**src/rtl/fetch_decode_queue.sv**
```systemverilog
// Show-ahead instruction queue between the LC-3b fetch and decode stages.
// Holds {IR, PC+2} pairs; flush on redirect, sticky flag on a dropped push.
module fetch_decode_queue #(
    parameter int DEPTH = 4,
    parameter int PTR_W = 2
) (
    input  logic             clk,
    input  logic             reset,
    input  logic             push,
    input  logic             push_valid,
    input  logic [15:0]      push_ir,
    input  logic [15:0]      push_pc,
    input  logic             pop,
    input  logic             flush,
    output logic [15:0]      out_ir,
    output logic [15:0]      out_pc,
    output logic             out_valid,
    output logic             full,
    output logic             empty,
    output logic [PTR_W:0]   count,
    output logic             overflow_err
);

    localparam logic [PTR_W:0]   FULL_CNT = (PTR_W+1)'(DEPTH);
    localparam logic [PTR_W:0]   CNT_ONE  = (PTR_W+1)'(1);
    localparam logic [PTR_W-1:0] PTR_ONE  = PTR_W'(1);

    logic [15:0]      ir_q [DEPTH];
    logic [15:0]      pc_q [DEPTH];
    logic [PTR_W-1:0] rd_ptr_q, rd_ptr_d;
    logic [PTR_W-1:0] wr_ptr_q, wr_ptr_d;
    logic [PTR_W:0]   count_q, count_d;
    logic             ovf_q, ovf_d;

    logic pop_eff;
    logic push_eff;
    logic drop;

    assign empty    = (count_q == '0);
    assign full     = (count_q == FULL_CNT);
    assign pop_eff  = pop & ~empty;
    assign push_eff = push & push_valid & (~full | pop_eff);
    assign drop     = push & push_valid & full & ~pop_eff & ~flush;

    always_comb begin
        rd_ptr_d = rd_ptr_q;
        wr_ptr_d = wr_ptr_q;
        count_d  = count_q;
        ovf_d    = ovf_q | drop;
        if (flush) begin
            rd_ptr_d = '0;
            wr_ptr_d = '0;
            count_d  = '0;
        end else begin
            if (push_eff) wr_ptr_d = wr_ptr_q + PTR_ONE;
            if (pop_eff)  rd_ptr_d = rd_ptr_q + PTR_ONE;
            unique case ({push_eff, pop_eff})
                2'b10:   count_d = count_q + CNT_ONE;
                2'b01:   count_d = count_q - CNT_ONE;
                default: count_d = count_q;
            endcase
        end
    end

    always_ff @(posedge clk or posedge reset) begin
        if (reset) begin
            rd_ptr_q <= '0;
            wr_ptr_q <= '0;
            count_q  <= '0;
            ovf_q    <= 1'b0;
        end else begin
            rd_ptr_q <= rd_ptr_d;
            wr_ptr_q <= wr_ptr_d;
            count_q  <= count_d;
            ovf_q    <= ovf_d;
        end
    end

    // Storage is deliberately left unreset; occupancy alone defines validity.
    always_ff @(posedge clk) begin
        if (!flush && push_eff) begin
            ir_q[wr_ptr_q] <= push_ir;
            pc_q[wr_ptr_q] <= push_pc;
        end
    end

    assign out_valid    = ~empty;
    assign out_ir       = empty ? 16'h0000 : ir_q[rd_ptr_q];
    assign out_pc       = empty ? 16'h0000 : pc_q[rd_ptr_q];
    assign count        = count_q;
    assign overflow_err = ovf_q;

endmodule
```
**config.mk**
```make
export PLATFORM = ihp-sg13g2
export DESIGN_NAME = fetch_decode_queue
export DESIGN_NICKNAME = d
export VERILOG_FILES = /design/src/rtl/fetch_decode_queue.sv
export SDC_FILE = /design/constraint.sdc
export NUM_CORES = 1
export LEC_CHECK = 0
export BUFFER_PORTS_ARGS = -buffer_cell sg13g2_buf_2
export CAP_MARGIN = 40
export CORE_AREA = 24 24 197 200
export CTS_BUF_LIST = sg13g2_buf_4
export DETAILED_ROUTE_END_ITERATION = 8
export DIE_AREA = 0 0 221 224
export GPL_ROUTABILITY_DRIVEN = 0
export PLACE_DENSITY = 0.68
export SLEW_MARGIN = 5
export SYNTH_ARGS = -nofsm -noshare
export SYNTH_HDL_FRONTEND = slang
export SYNTH_SLANG_ARGS = --single-unit
```
**constraint.sdc**
```tcl
create_clock -name clk -period 1.2 [get_ports clk]
set_input_delay 0.06 -clock clk [delete_from_list [all_inputs] [get_ports clk]]
set_output_delay 0.06 -clock clk [all_outputs]
set_load 0.05 [all_outputs]
```
== After elaboration in Yosys (flattened, before gate mapping) ==
Memories as Yosys holds them, arrays and structs flattened.
Index checks and enable logic that the tools add are counted.

* RAM bits: 128
* Logic and storage cells: 41
* Bits in registers: 8
* Memories: 2

{| class="wikitable"
|+ Memory list
! memory !! depth !! width !! read ports !! clocked after memory_dff !! wr ports !! RTL line !! text
|-
| ir_q || 4 || 16 || 1 || 0 || 1 || 28 || <nowiki>logic [15:0] ir_q [DEPTH];</nowiki>
|-
| pc_q || 4 || 16 || 1 || 0 || 1 || 29 || <nowiki>logic [15:0] pc_q [DEPTH];</nowiki>
|}

* Add/subtract/negate cells: 4
* Reductions and logical operators: 6
* Multiplexer cells: 10
* Bitwise operators: 12
* Equality and inequality tests: 3

{| class="wikitable"
|+ Operator list
! cell !! number
|-
| 2-to-1 mux 16 bit || 2
|-
| 2-to-1 mux 2 bit || 4
|-
| bitwise AND 1 bit || 6
|-
| one-hot mux 3 bit (2 select lines) || 1
|-
| adder 2 x 1 -> 2 bit (second input constant) || 2
|-
| NOT 1 bit || 4
|-
| nonzero test 2 bit || 2
|-
| adder 3 x 1 -> 3 bit (second input constant) || 1
|-
| equality test 3 bit (second input constant) || 1
|-
| logical NOT 3 bit || 1
|-
| 2-to-1 mux 3 bit || 1
|-
| nonzero test 3 bit || 1
|-
| subtractor 3 x 1 -> 3 bit (second input constant) || 1
|-
| equality test 2 x 1 -> 1 bit (second input constant) || 1
|-
| equality test 2 bit (second input constant) || 1
|-
| 2-to-1 mux 1 bit || 2
|-
| OR 1 bit || 2
|-
| logical AND 1 bit || 1
|-
| logical NOT 1 bit || 1
|}

== Depth between registers and ports, before layout ==
Gate-level depths: netlist (run 1).

* Depth after elaboration: 8
* Mapped depth: 7
* Mapped depth without buffers: 6

== Worst setup path before layout (run 1) ==
OpenSTA, ideal clock, no wires.

* Path type: flip-flop to output port
* Start point: register count_q[2] (netlist: count[2])
* End point: output port out_pc[10]
* Stages on the path, launching flop included: 7
* Buffers on the path: 2
* Setup slack: -0.468 ns
* Data arrival time: 1.608 ns
* Cell sequence: dfrbpq_1 buf_8 or2_2 nor2_1 inv_1 buf_1 and2_1

* Cells in the longest elaborated chain, start to end: 2

{| class="wikitable"
|+ Ends and longest elaborated chain
! what !! RTL line !! text
|-
| from (decl) || 32 || <nowiki>logic [PTR_W:0] count_q, count_d;</nowiki>
|-
| from (signal assigned) || 74 || <nowiki>count_q <= count_d;</nowiki>
|-
| logical NOT 3 bit || 39 || <nowiki>assign empty = (count_q == '0);</nowiki>
|-
| via empty || 19 || <nowiki>output logic empty,</nowiki>
|-
| 2-to-1 mux 16 bit || 89 || <nowiki>assign out_pc = empty ? 16'h0000 : pc_q[rd_ptr_q];</nowiki>
|-
| to (decl) || 16 || <nowiki>output logic [15:0] out_pc,</nowiki>
|}

The timed path passes the listed nets, and every way through them passes these cells.

== Final worst setup path (run 1) ==
* Start point: register count_q[2] (netlist: count[2])
* End point: output port out_pc[13]

* Cells in the longest elaborated chain, start to end: 2

{| class="wikitable"
|+ Ends and longest elaborated chain
! what !! RTL line
|-
| logical NOT 3 bit || 39
|-
| 2-to-1 mux 16 bit || 89
|}

Every way passes these cells.

==> results of run 1 <==
final cells by class:
cell class                 instances  area [µm²]  area share, %
inverter                           5       29.03         0.1824
clock buffer                      49       711.2          4.469
sequential                       136        6672          41.92
tie                              128       929.0          5.837
multi-input combinational        239        4454          27.99
clock inverter                     8       43.55         0.2736
timing repair buffer             189        3075          19.33
cell families after synthesis:
kind of cell              Yosys count  synth area share (%)
AOI/OAI and AO/OA                   8                0.7558
DFF                               136                 57.85
buffers and inverters              35                 3.718
muxes                             160                 31.62
and+or+nand+nor                    68                 5.624
xor gates and xnor gates            3                0.3781
other                               1               0.06301
power groups by stage:
stage | clock, mW | sequential, mW | combinational [mW]
6_report | 2.71 | 7.45 | 1.64
5_1_grt | 3.01 | 7.51 | 1.76
4_1_cts | 2.77 | 7.45 | 1.58
3_5_place_dp | 0 | 7.52 | 1.38
3_3_place_gp | 0 | 7.49 | 1.36
2_1_floorplan | 0 | 7.41 | 1.10
repair_timing:
| action | CTS | global route |
|---|---|---|
| hold endpoints to repair | 135 | 0 |
| resized for setup | 75 | 49 |
| pin swaps | 4 | 6 |
| hold buffers | 35 | 0 |
| setup buffers | 9 | 23 |
| setup endpoints to repair | 34 | 145 |
worst register-to-register path, stage by stage (launching register included):
cell	delay [ps]
dfrbpq_2	200
buf_1	90
nor2_2	50
a21o_1	150
nor4_2	180
buf_4	190
buf_16	90
mux2_2	170
registers in the layout, summed over array words and instances (netlist names):
signal,count
rd_ptr_q,2
wr_ptr_q,2
pc_q,64
ir_q,64
overflow_err,1
count,3
placed cells by master (no fill, tap or decap), types with 20 or more instances in the layout:
cell type,synthesis,final
dfrbpq_1,136,131
mux2_1,73,73
and2_1,32,20
buf_4,0,63
dlygate4sd3_1,0,35
buf_1,9,28
buf_2,11,51
mux2_2,55,55
mux4_1,32,32
tiehi,1,128
buf_8,10,52
path summary, 6_finish.rpt:
path,cells past startpoint,slack [ps],endpoint,start
min in group clk,5,100,rd_ptr_q[0]$_DFFE_PP0P_,pop
setup reg to reg,7,-40,ir_q[2][15]$_DFFE_PP_,count[1]$_DFFE_PP0P_
setup / recovery,8,-160,out_pc[13],count[2]$_DFFE_PP0P_
max in group asynchronous,2,1100,overflow_err$_DFF_PP0_,reset
hold reg to reg,1,320,pc_q[1][11]$_DFFE_PP_,pc_q[1][11]$_DFFE_PP_
hold / removal,2,70,count[1]$_DFFE_PP0P_,reset
Yosys cell counts (all sizes together):
library cell,n,share of area [%]
and2,32,2.5
buf,30,3.5
a21oi,5,0.44
and4,1,0.13
inv,5,0.24
nor4,5,0.66
tiehi,1,0.063
a21o,2,0.22
nand4,3,0.28
dfrbpq,136,58
nand2,6,0.41
mux2,128,21
nand3,4,0.32
a22oi,1,0.094
xnor2,1,0.13
nor2,7,0.44
mux4,32,11
nand2b,3,0.24
nand3b,1,0.11
or2,4,0.33
xor2,2,0.25
nor2b,2,0.19
stage by stage:
stage | hold slack [ps] | power, mW
floorplan | 182.9 | 8.503
CTS | 58.77 | 11.81
global route | 52.52 | 12.27
detailed placement | 280.4 | 8.902
global placement | 278.6 | 8.844
finish | 72.75 | 11.79
per-layer routing:
layer	track usage (%)	share of wire, %	vias up	routed length [µm]
Metal1	-	-	2200	-
Metal5	0	0	-	0
Metal4	0	0.15	0	33
Metal2	13.68	54	1784	11500
Metal3	10.20	46	14	9928
==> summary.txt, run 1 <==
Status -> complete, but fails checks
Violated checks -> fanout limit, setup timing
Die Ht -> 224 µm
Placed Area -> 0.01349 mm²
Cell family with most CP delay -> buffers and inverters
CTS max path bufs -> 3
Site Rows -> 45
Setup ws final -> -155.5 ps
Initial Util -> 39.19%
Port Buffer Count -> 76
Max Fclk -> 0.7377 GHz
Endpoint class of the critical path -> output pin
Largest net degree at the start of global routing -> 17
Worst Skew -> 9.316 ps
Core ar. -> 0.02939 mm²
Final Cycle Share -> 113.0%
Top Ports -> 77
Gate Count Post-Synth -> 411
Worst min-delay path category -> in2async
Setup TNS -> -4900 ps
Max-slew headroom -> 90.46%
Required time of the critical path -> 1140 ps
Register area share after synthesis -> 57.85%
Syn_area_per_cell -> 28.02 µm²
Seq pwr share -> 63.1%
Worst skew pair latency -> 390 ps
Gr usage total -> 5.899%
Final setup fails -> 62
Seq cells post-synth -> 136
Number of vias per cell -> 5.302
Peak VDD IR -> 5.575 mV
Leak -> 987.3 nW
Die ar. -> 0.04950 mm²
Antenna violations before repair -> 0
Tap cell count -> 0
Chip Width -> 221 µm
Finished Layout Cells -> 754
Post-Place Worst Slack -> 31.17 ps
Grt ovf -> 0
Post-Syn Area -> 0.01152 mm²
Clock power frac -> 23.0%
Synth-to-Final Area Change -> 38.17%
Dpl hpwl -> 15390 µm
# fillers -> 1503
Placed insts -> 634
Crit path kind -> reg2out
Antenna Cells -> 0
Layout cell share with drive strength beyond 1 -> 34.22%
Synth warnings -> 1
Bufs and invs on worst path -> 5
Comb pwr share -> 13.9%
CP most frequent cell -> buf_8
H-tree depth -> 5
Number of global-route vias before repair -> 4628
Max-fanout violation count -> 1
Drt pass-1 iters -> 4
Finished Core Util -> 54.14%
CP peak stage delay -> 190 ps
Max_cap viols -> 0
Cell chain of the critical path -> buf_8 -> or2_2 -> nor2_2 -> inv_2 -> buf_8 -> buf_8 -> and2_2 -> buf_8
Vias -> 3998
Wire length per cell -> 28.46 µm
CTS tree -> done
Distinct cells, synth -> 30
Initial DRC Count -> 120
Crit-path slowest cell -> dfrbpq_2
Root Buffer -> buf_4
Final Slew Violations -> 0
Tmin final -> 1355 ps
Sink Count -> 136
Cell Int Power -> 9.753 mW
Design Area, Final -> 0.01591 mm²
Worst-path clk slew -> 40 ps
DRC -> 0
Slew @ Worst Pin -> 239.3 ps
Worst Path Max Fanout -> 8
CP arrival -> 1300 ps
Nets -> 786
Pwr dens -> 741.0 mW/mm²
Switching share of power -> 17.29%
DRT antenna net count -> 0
Fin. Hold Viols -> 0
RSZ-0062 raised after global routing -> yes
Global-route wire length before repair -> 33040 µm
Psw -> 2.038 mW
Final wirelength -> 21460 µm
Startpoint types -> flip-flop
CTS Buf Count -> 49
Power figures use the tool's default switching activity.
==> inputs of run 2 (changes only) <==
CORE_AREA = 24 24 182 217   (was 24 24 197 200)
DIE_AREA = 0 0 206 241   (was 0 0 221 224)
==> run 2 against run 1 <==
Compared with the run above: the flow still finishes with violations (fanout limit, setup timing); highest routed layer unchanged; core utilization decreased by 0.24 points; power rose by 0.44%; register-to-register slack barely moved; wire length grew 0.81%; hold slack improved by 23 ps; largest power group unchanged.
==> summary.txt, run 2 (same netlist as run 1, synthesis figures left out) <==
Post-route total power -> 11.84 mW (+0.44%)
Worst Path Max Fanout -> 7 (-1)
Cell family with most CP delay -> buffers and inverters
Max-fanout violation count -> 1 (unchanged)
Setup ws final -> -157.7 ps (-2.219 ps)
Worst min-delay path category -> in2async
Status -> complete, but fails checks
Final wirelength -> 21640 µm (+0.81%)
Required time of the critical path -> 1140 ps (about the same)
Largest net degree at the start of global routing -> 17 (unchanged)
Finished Core Util -> 53.90% (-0.24 points)
Site Rows -> 50 (+11%)
Most frequent cells in the layout -> 132 x dfrbpq_1, 128 x tiehi, 73 x mux2_1
Slew @ Worst Pin -> 260.0 ps (+20.71 ps)
# fillers -> 1527 (+1.6%)
Final Slew Violations -> 0 (unchanged)
Placed insts -> 636 (+0.32%)
Worst Skew -> 12.26 ps (+2.945 ps)
Commonest non-fill, non-tap cell in the layout -> dfrbpq_1
Fin. Hold Viols -> 0 (unchanged)
Worst skew pair latency -> 390 ps (about the same)
Worst-path clk slew -> 40 ps (about the same)
Global-route wire length before repair -> 33080 µm (+0.13%)
CP peak stage delay -> 190 ps (about the same)
Tap cell count -> 0 (unchanged)
DRT antenna net count -> 0 (unchanged)
Nets -> 795 (+1.1%)
Crit-path slowest cell -> dfrbpq_2
Number of vias per cell -> 5.425 (+2.3%)
CTS max path bufs -> 3 (unchanged)
Max_cap viols -> 0 (unchanged)
Startpoint types -> flip-flop
Chip Width -> 206 µm (-6.8%)
Tmin final -> 1358 ps (+2.219 ps)
Crit path kind -> reg2out
Core ar. -> 0.02985 mm² (+1.5%)
Gr usage total -> 5.914% (+0.015 points)
Placed Area -> 0.01346 mm² (-0.22%)
Max-slew headroom -> 89.63% (-0.83 points)
H-tree depth -> 5 (unchanged)
Vias -> 4139 (+3.5%)
Cell chain of the critical path -> buf_8 -> or2_2 -> nor2_2 -> inv_2 -> buf_8 -> buf_2 -> and2_2 -> buf_8
Antenna violations before repair -> 0 (unchanged)
Bufs and invs on worst path -> 5 (unchanged)
FF+latch area -> 0.006670 mm² (about the same)
Root Buffer -> buf_4
DRC -> 0 (unchanged)
Final Cycle Share -> 113.1% (+0.18 points)
CTS tree -> done
Top Ports -> 77 (unchanged)
Violated checks -> fanout limit, setup timing
Die Ht -> 241 µm (+7.6%)
Antenna Cells -> 0 (unchanged)
Final setup fails -> 82 (+32%)
Post-Place Worst Slack -> -3.697 ps (-34.87 ps)
Drt pass-1 iters -> 4 (unchanged)
CTS Buf Count -> 49 (unchanged)
CP arrival -> 1300 ps (about the same)
Max Fclk -> 0.7365 GHz (-0.16%)
Dpl hpwl -> 15670 µm (+1.8%)
Peak VDD IR -> 6.554 mV (+18%)
Die ar. -> 0.04965 mm² (+0.29%)
Multi-input gate area -> 0.004442 mm² (-0.29%)
Synth-to-Final Area Change -> 39.68%
CP most frequent cell -> buf_8
Finished Layout Cells -> 763 (+1.2%)
Layout cell share with drive strength beyond 1 -> 33.94% (-0.27 points)
Grt ovf -> 0 (unchanged)
Endpoint class of the critical path -> output pin
Sink Count -> 136 (unchanged)
RSZ-0062 raised after global routing -> yes
Wire length per cell -> 28.36 µm (-0.38%)
Port Buffer Count -> 76 (unchanged)
Design Area, Final -> 0.01609 mm² (+1.1%)
Number of global-route vias before repair -> 4690 (+1.3%)
Initial DRC Count -> 130 (+8.3%)
Leak -> 1012 nW (+2.5%)
Pwr dens -> 736.2 mW/mm² (-0.64%)
Initial Util -> 38.59% (-0.60 points)
run 2: changes by cell type in the layout (fill, tap and decap cells not counted), sizes merged:
cell / before / now
dlygate4sd2: 0 / 1
buf: 203 / 211
run 2: final timing paths:
check                                        from                 endpoint  slack [ps]  cells after the start
setup / recovery             count[1]$_DFFE_PP0P_               out_pc[11]        -160                      8
hold / removal                              reset     count[0]$_DFFE_PP0P_         100                      2
setup reg to reg             count[2]$_DFFE_PP0P_     ir_q[0][0]$_DFFE_PP_         -30                      7
hold reg to reg            overflow_err$_DFF_PP0_   overflow_err$_DFF_PP0_         310                      1
max in group asynchronous                   reset  rd_ptr_q[1]$_DFFE_PP0P_        1070                      2
min in group clk                              pop  rd_ptr_q[0]$_DFFE_PP0P_         100                      5
run 2: per-layer routing:
layer / GRT usage [%] / wire (µm) / vias up
Metal5: 0 / 0 / -
Metal2: 14.42 / 11970 / 1897
Metal4: 0 / 173 / 0
Metal1: - / - / 2205
Metal3: 9.704 / 9495 / 37
run 2: power breakdown:
part           total [mW]  switching (mW)  internal, mW
logic                1.66           0.578          1.08
clock network        2.74            1.23          1.51
registers            7.45           0.274          7.17
total                11.8            2.08          9.76
run 2: per-stage QoR:
step / TNS [ps] / hold WS, ps
floorplan: -8273 / 182.9
global placement: 0 / 277.1
detailed placement: -6.422 / 278.9
CTS: -5386 / 66.42
global route: -15640 / 45.73
finish: -5062 / 95.96
run 2: cell type report:
class / count / area share [%]
clock buffers: 49 / 4.421
inverters: 5 / 0.1804
flip-flops and latches: 136 / 41.46
clock inverters: 8 / 0.2707
tie cells: 128 / 5.774
repair buffers: 198 / 20.29
multi-input cells: 239 / 27.61
run 2: repair_timing:
item | 4_1_cts | 5_1_grt
setup buffers | 9 | 26
resized for setup | 90 | 39
pin swaps | 9 | 2
hold endpoints to repair | 133 | 0
hold buffers | 36 | 0
endpoints found under the setup margin | 46 | 144
==> inputs of run 3 (changes only) <==
clock period = 1.11 ns   (was 1.2 ns; I/O delays follow)
==> run 3 against run 2 <==
Compared with the run above: the run still ends with fanout limit, setup timing unresolved; setup slack got worse by 130 ps; count of clock-buffer cells in the layout stayed put; critical path type unchanged; critical endpoint is now out_pc[6]; first-iteration DRC count grew 50%; power rose by 8.4%; core utilization up 2.0 points; cell count grew 0.13%; clock power up 7%; combinational power grew 13%.
==> summary.txt, run 3 (same netlist as run 1, synthesis figures left out) <==
Violated checks -> fanout limit, setup timing
Worst-path clk slew -> 40 ps (about the same)
DRT antenna net count -> 0 (unchanged)
Startpoint types -> flip-flop
Chip Width -> 206 µm (unchanged)
Leak -> 998.4 nW (-1.3%)
Grt ovf -> 0 (unchanged)
Setup ws final -> -285.6 ps (-127.9 ps)
Placed Area -> 0.01366 mm² (+1.4%)
Nets -> 795 (unchanged)
Core ar. -> 0.02985 mm² (unchanged)
Die Ht -> 241 µm (unchanged)
Antenna Cells -> 0 (unchanged)
Fin. Hold Viols -> 0 (unchanged)
Design Area, Final -> 0.01669 mm² (+3.7%)
Max-fanout violation count -> 1 (unchanged)
Dpl hpwl -> 15800 µm (+0.88%)
Pwr dens -> 769.1 mW/mm² (+4.5%)
Slew @ Worst Pin -> 242.9 ps (-17.10 ps)
Cell Int Power -> 10.61 mW (+8.8%)
RSZ-0062 raised after global routing -> yes
CP arrival -> 1340 ps (+40 ps)
Clock power frac -> 22.7% (-0.4 points)
Root Buffer -> buf_4
Seq pwr share -> 62.7% (-0.2 points)
Comb pwr share -> 14.5% (+0.5 points)
Worst min-delay path category -> in2async
Commonest non-fill, non-tap cell in the layout -> dfrbpq_1
Post-Place Worst Slack -> -47.62 ps (-43.92 ps)
Vias -> 4126 (-0.31%)
Worst skew pair latency -> 390 ps (about the same)
Finished Layout Cells -> 764 (+0.13%)
Most frequent cells in the layout -> 132 x dfrbpq_1, 128 x tiehi, 73 x mux2_1
Initial Util -> 38.59% (unchanged)
CTS tree -> done
H-tree depth -> 5 (unchanged)
Placed insts -> 637 (+0.16%)
Bufs and invs on worst path -> 5 (unchanged)
Peak VDD IR -> 6.633 mV (+1.2%)
Max Fclk -> 0.7166 GHz
Final wirelength -> 22450 µm (+3.8%)
DRC -> 0 (unchanged)
Final Cycle Share -> 125.7%
Switching share of power -> 17.31% (-0.29 points)
Antenna violations before repair -> 0 (unchanged)
Cell chain of the critical path -> buf_8 -> or2_2 -> nor2_2 -> inv_4 -> buf_8 -> buf_16 -> and2_2 -> buf_8
Endpoint class of the critical path -> output pin
Die ar. -> 0.04965 mm² (unchanged)
Tmin final -> 1396 ps
CP most frequent cell -> buf_8
Cell family with most CP delay -> buffers and inverters
Gr usage total -> 6.184% (+0.27 points)
Top Ports -> 77 (unchanged)
Max_cap viols -> 0 (unchanged)
Crit-path slowest cell -> dfrbpq_2
Finished Core Util -> 55.92% (+2.0 points)
Final setup fails -> 162 (+98%)
Worst Skew -> 9.523 ps (-2.738 ps)
Wire length per cell -> 29.38 µm (+3.6%)
Psw -> 2.222 mW (+6.6%)
Tap cell count -> 0 (unchanged)
Status -> complete, but fails checks
Crit path kind -> reg2out
CTS Buf Count -> 49 (unchanged)
Synth-to-Final Area Change -> 44.91%
Number of global-route vias before repair -> 4700 (+0.21%)
Worst Path Max Fanout -> 8 (+1)
Max-slew headroom -> 90.31% (+0.68 points)
Number of vias per cell -> 5.401 (-0.44%)
Layout cell share with drive strength beyond 1 -> 37.96% (+4.0 points)
Global-route wire length before repair -> 34010 µm (+2.8%)
Port Buffer Count -> 76 (unchanged)
Largest net degree at the start of global routing -> 17 (unchanged)
CTS max path bufs -> 3 (unchanged)
Drt pass-1 iters -> 4 (unchanged)
Final Slew Violations -> 0 (unchanged)
Initial DRC Count -> 195 (+50%)
Sink Count -> 136 (unchanged)
Setup TNS -> -18230 ps (-13160 ps)
Site Rows -> 50 (unchanged)
CP peak stage delay -> 200 ps (about the same)
Required time of the critical path -> 1050 ps (-90 ps)
run 3: cell count changes in the layout (fill, tap and decap cells not counted):
cell | previous run | this run
nor2_2 | 2 | 3
buf_2 | 61 | 47
buf_1 | 28 | 24
nand2_1 | 5 | 3
buf_16 | 15 | 25
inv_4 | 0 | 1
and2_1 | 25 | 3
nand2_2 | 1 | 3
buf_4 | 63 | 58
nor2_1 | 5 | 4
dlygate4sd2_1 | 1 | 0
buf_8 | 44 | 58
and2_2 | 7 | 29
run 3: what timing repair did:
| item | CTS | global route |
|---|---|---|
| endpoints found under the setup margin | 106 | 164 |
| gates resized for setup | 114 | 32 |
| endpoints found under the hold margin | 136 | 0 |
| hold buffers | 35 | 0 |
| setup buffers | 20 | 16 |
| pin swaps | 4 | 3 |
run 3: power by group through the flow:
stage,logic [mW],clock network (mW),registers [mW]
global placement,1.51,0,8.09
global route,1.98,3.25,8.11
finish,1.87,2.92,8.05
detailed placement,1.54,0,8.13
CTS,1.84,2.97,8.06
floorplan,1.22,0,8.01
run 3: worst register-to-register path, delay by kind of cell (launching register included):
| family | cells | stage delay [ps] |
|---|---|---|
| flip-flops | 1 | 200 |
| buffers and inverters | 3 | 360 |
| multiplexers | 1 | 170 |
| AO/OA/AOI/OAI | 1 | 140 |
| AND/OR/NAND/NOR | 2 | 240 |
run 3: worst paths after layout:
path | from | end | slack (ps) | depth (start not counted)
min reg2reg | overflow_err$_DFF_PP0_ | overflow_err$_DFF_PP0_ | 320 | 1
min | reset | count[1]$_DFFE_PP0P_ | 70 | 2
min in group clk | pop | rd_ptr_q[0]$_DFFE_PP0P_ | 120 | 5
max reg2reg | count[1]$_DFFE_PP0P_ | ir_q[0][11]$_DFFE_PP_ | -120 | 7
max in group asynchronous | reset | rd_ptr_q[0]$_DFFE_PP0P_ | 1020 | 2
max | count[1]$_DFFE_PP0P_ | out_pc[6] | -290 | 8
run 3: area by class of cell:
class / instances / area, µm²
fillers: 1465 / 13160
flip-flops and latches: 136 / 6670
multi-input cells: 239 / 4492
repair buffers: 198 / 3805
tie cells: 128 / 929.0
clock buffers: 49 / 711.2
clock inverters: 9 / 48.99
inverters: 5 / 34.47
run 3: routing by layer:
| metal | wire length, µm | vias to the layer above | global-route usage, % |
|---|---|---|---|
| Metal1 | - | 2218 | - |
| Metal2 | 12890 | 1857 | 15.96 |
| Metal3 | 9208 | 51 | 9.306 |
| Metal4 | 346 | 0 | 0.1860 |
| Metal5 | 0 | - | 0 |
run 3: per-stage QoR:
step / hold WS (ps) / power [mW]
2_1_floorplan: 178.4 / 9.227
3_3_place_gp: 272.9 / 9.598
4_1_cts: 34.71 / 12.88
5_1_grt: 18.49 / 13.34
6_report: 66.96 / 12.84
3_5_place_dp: 275.7 / 9.671
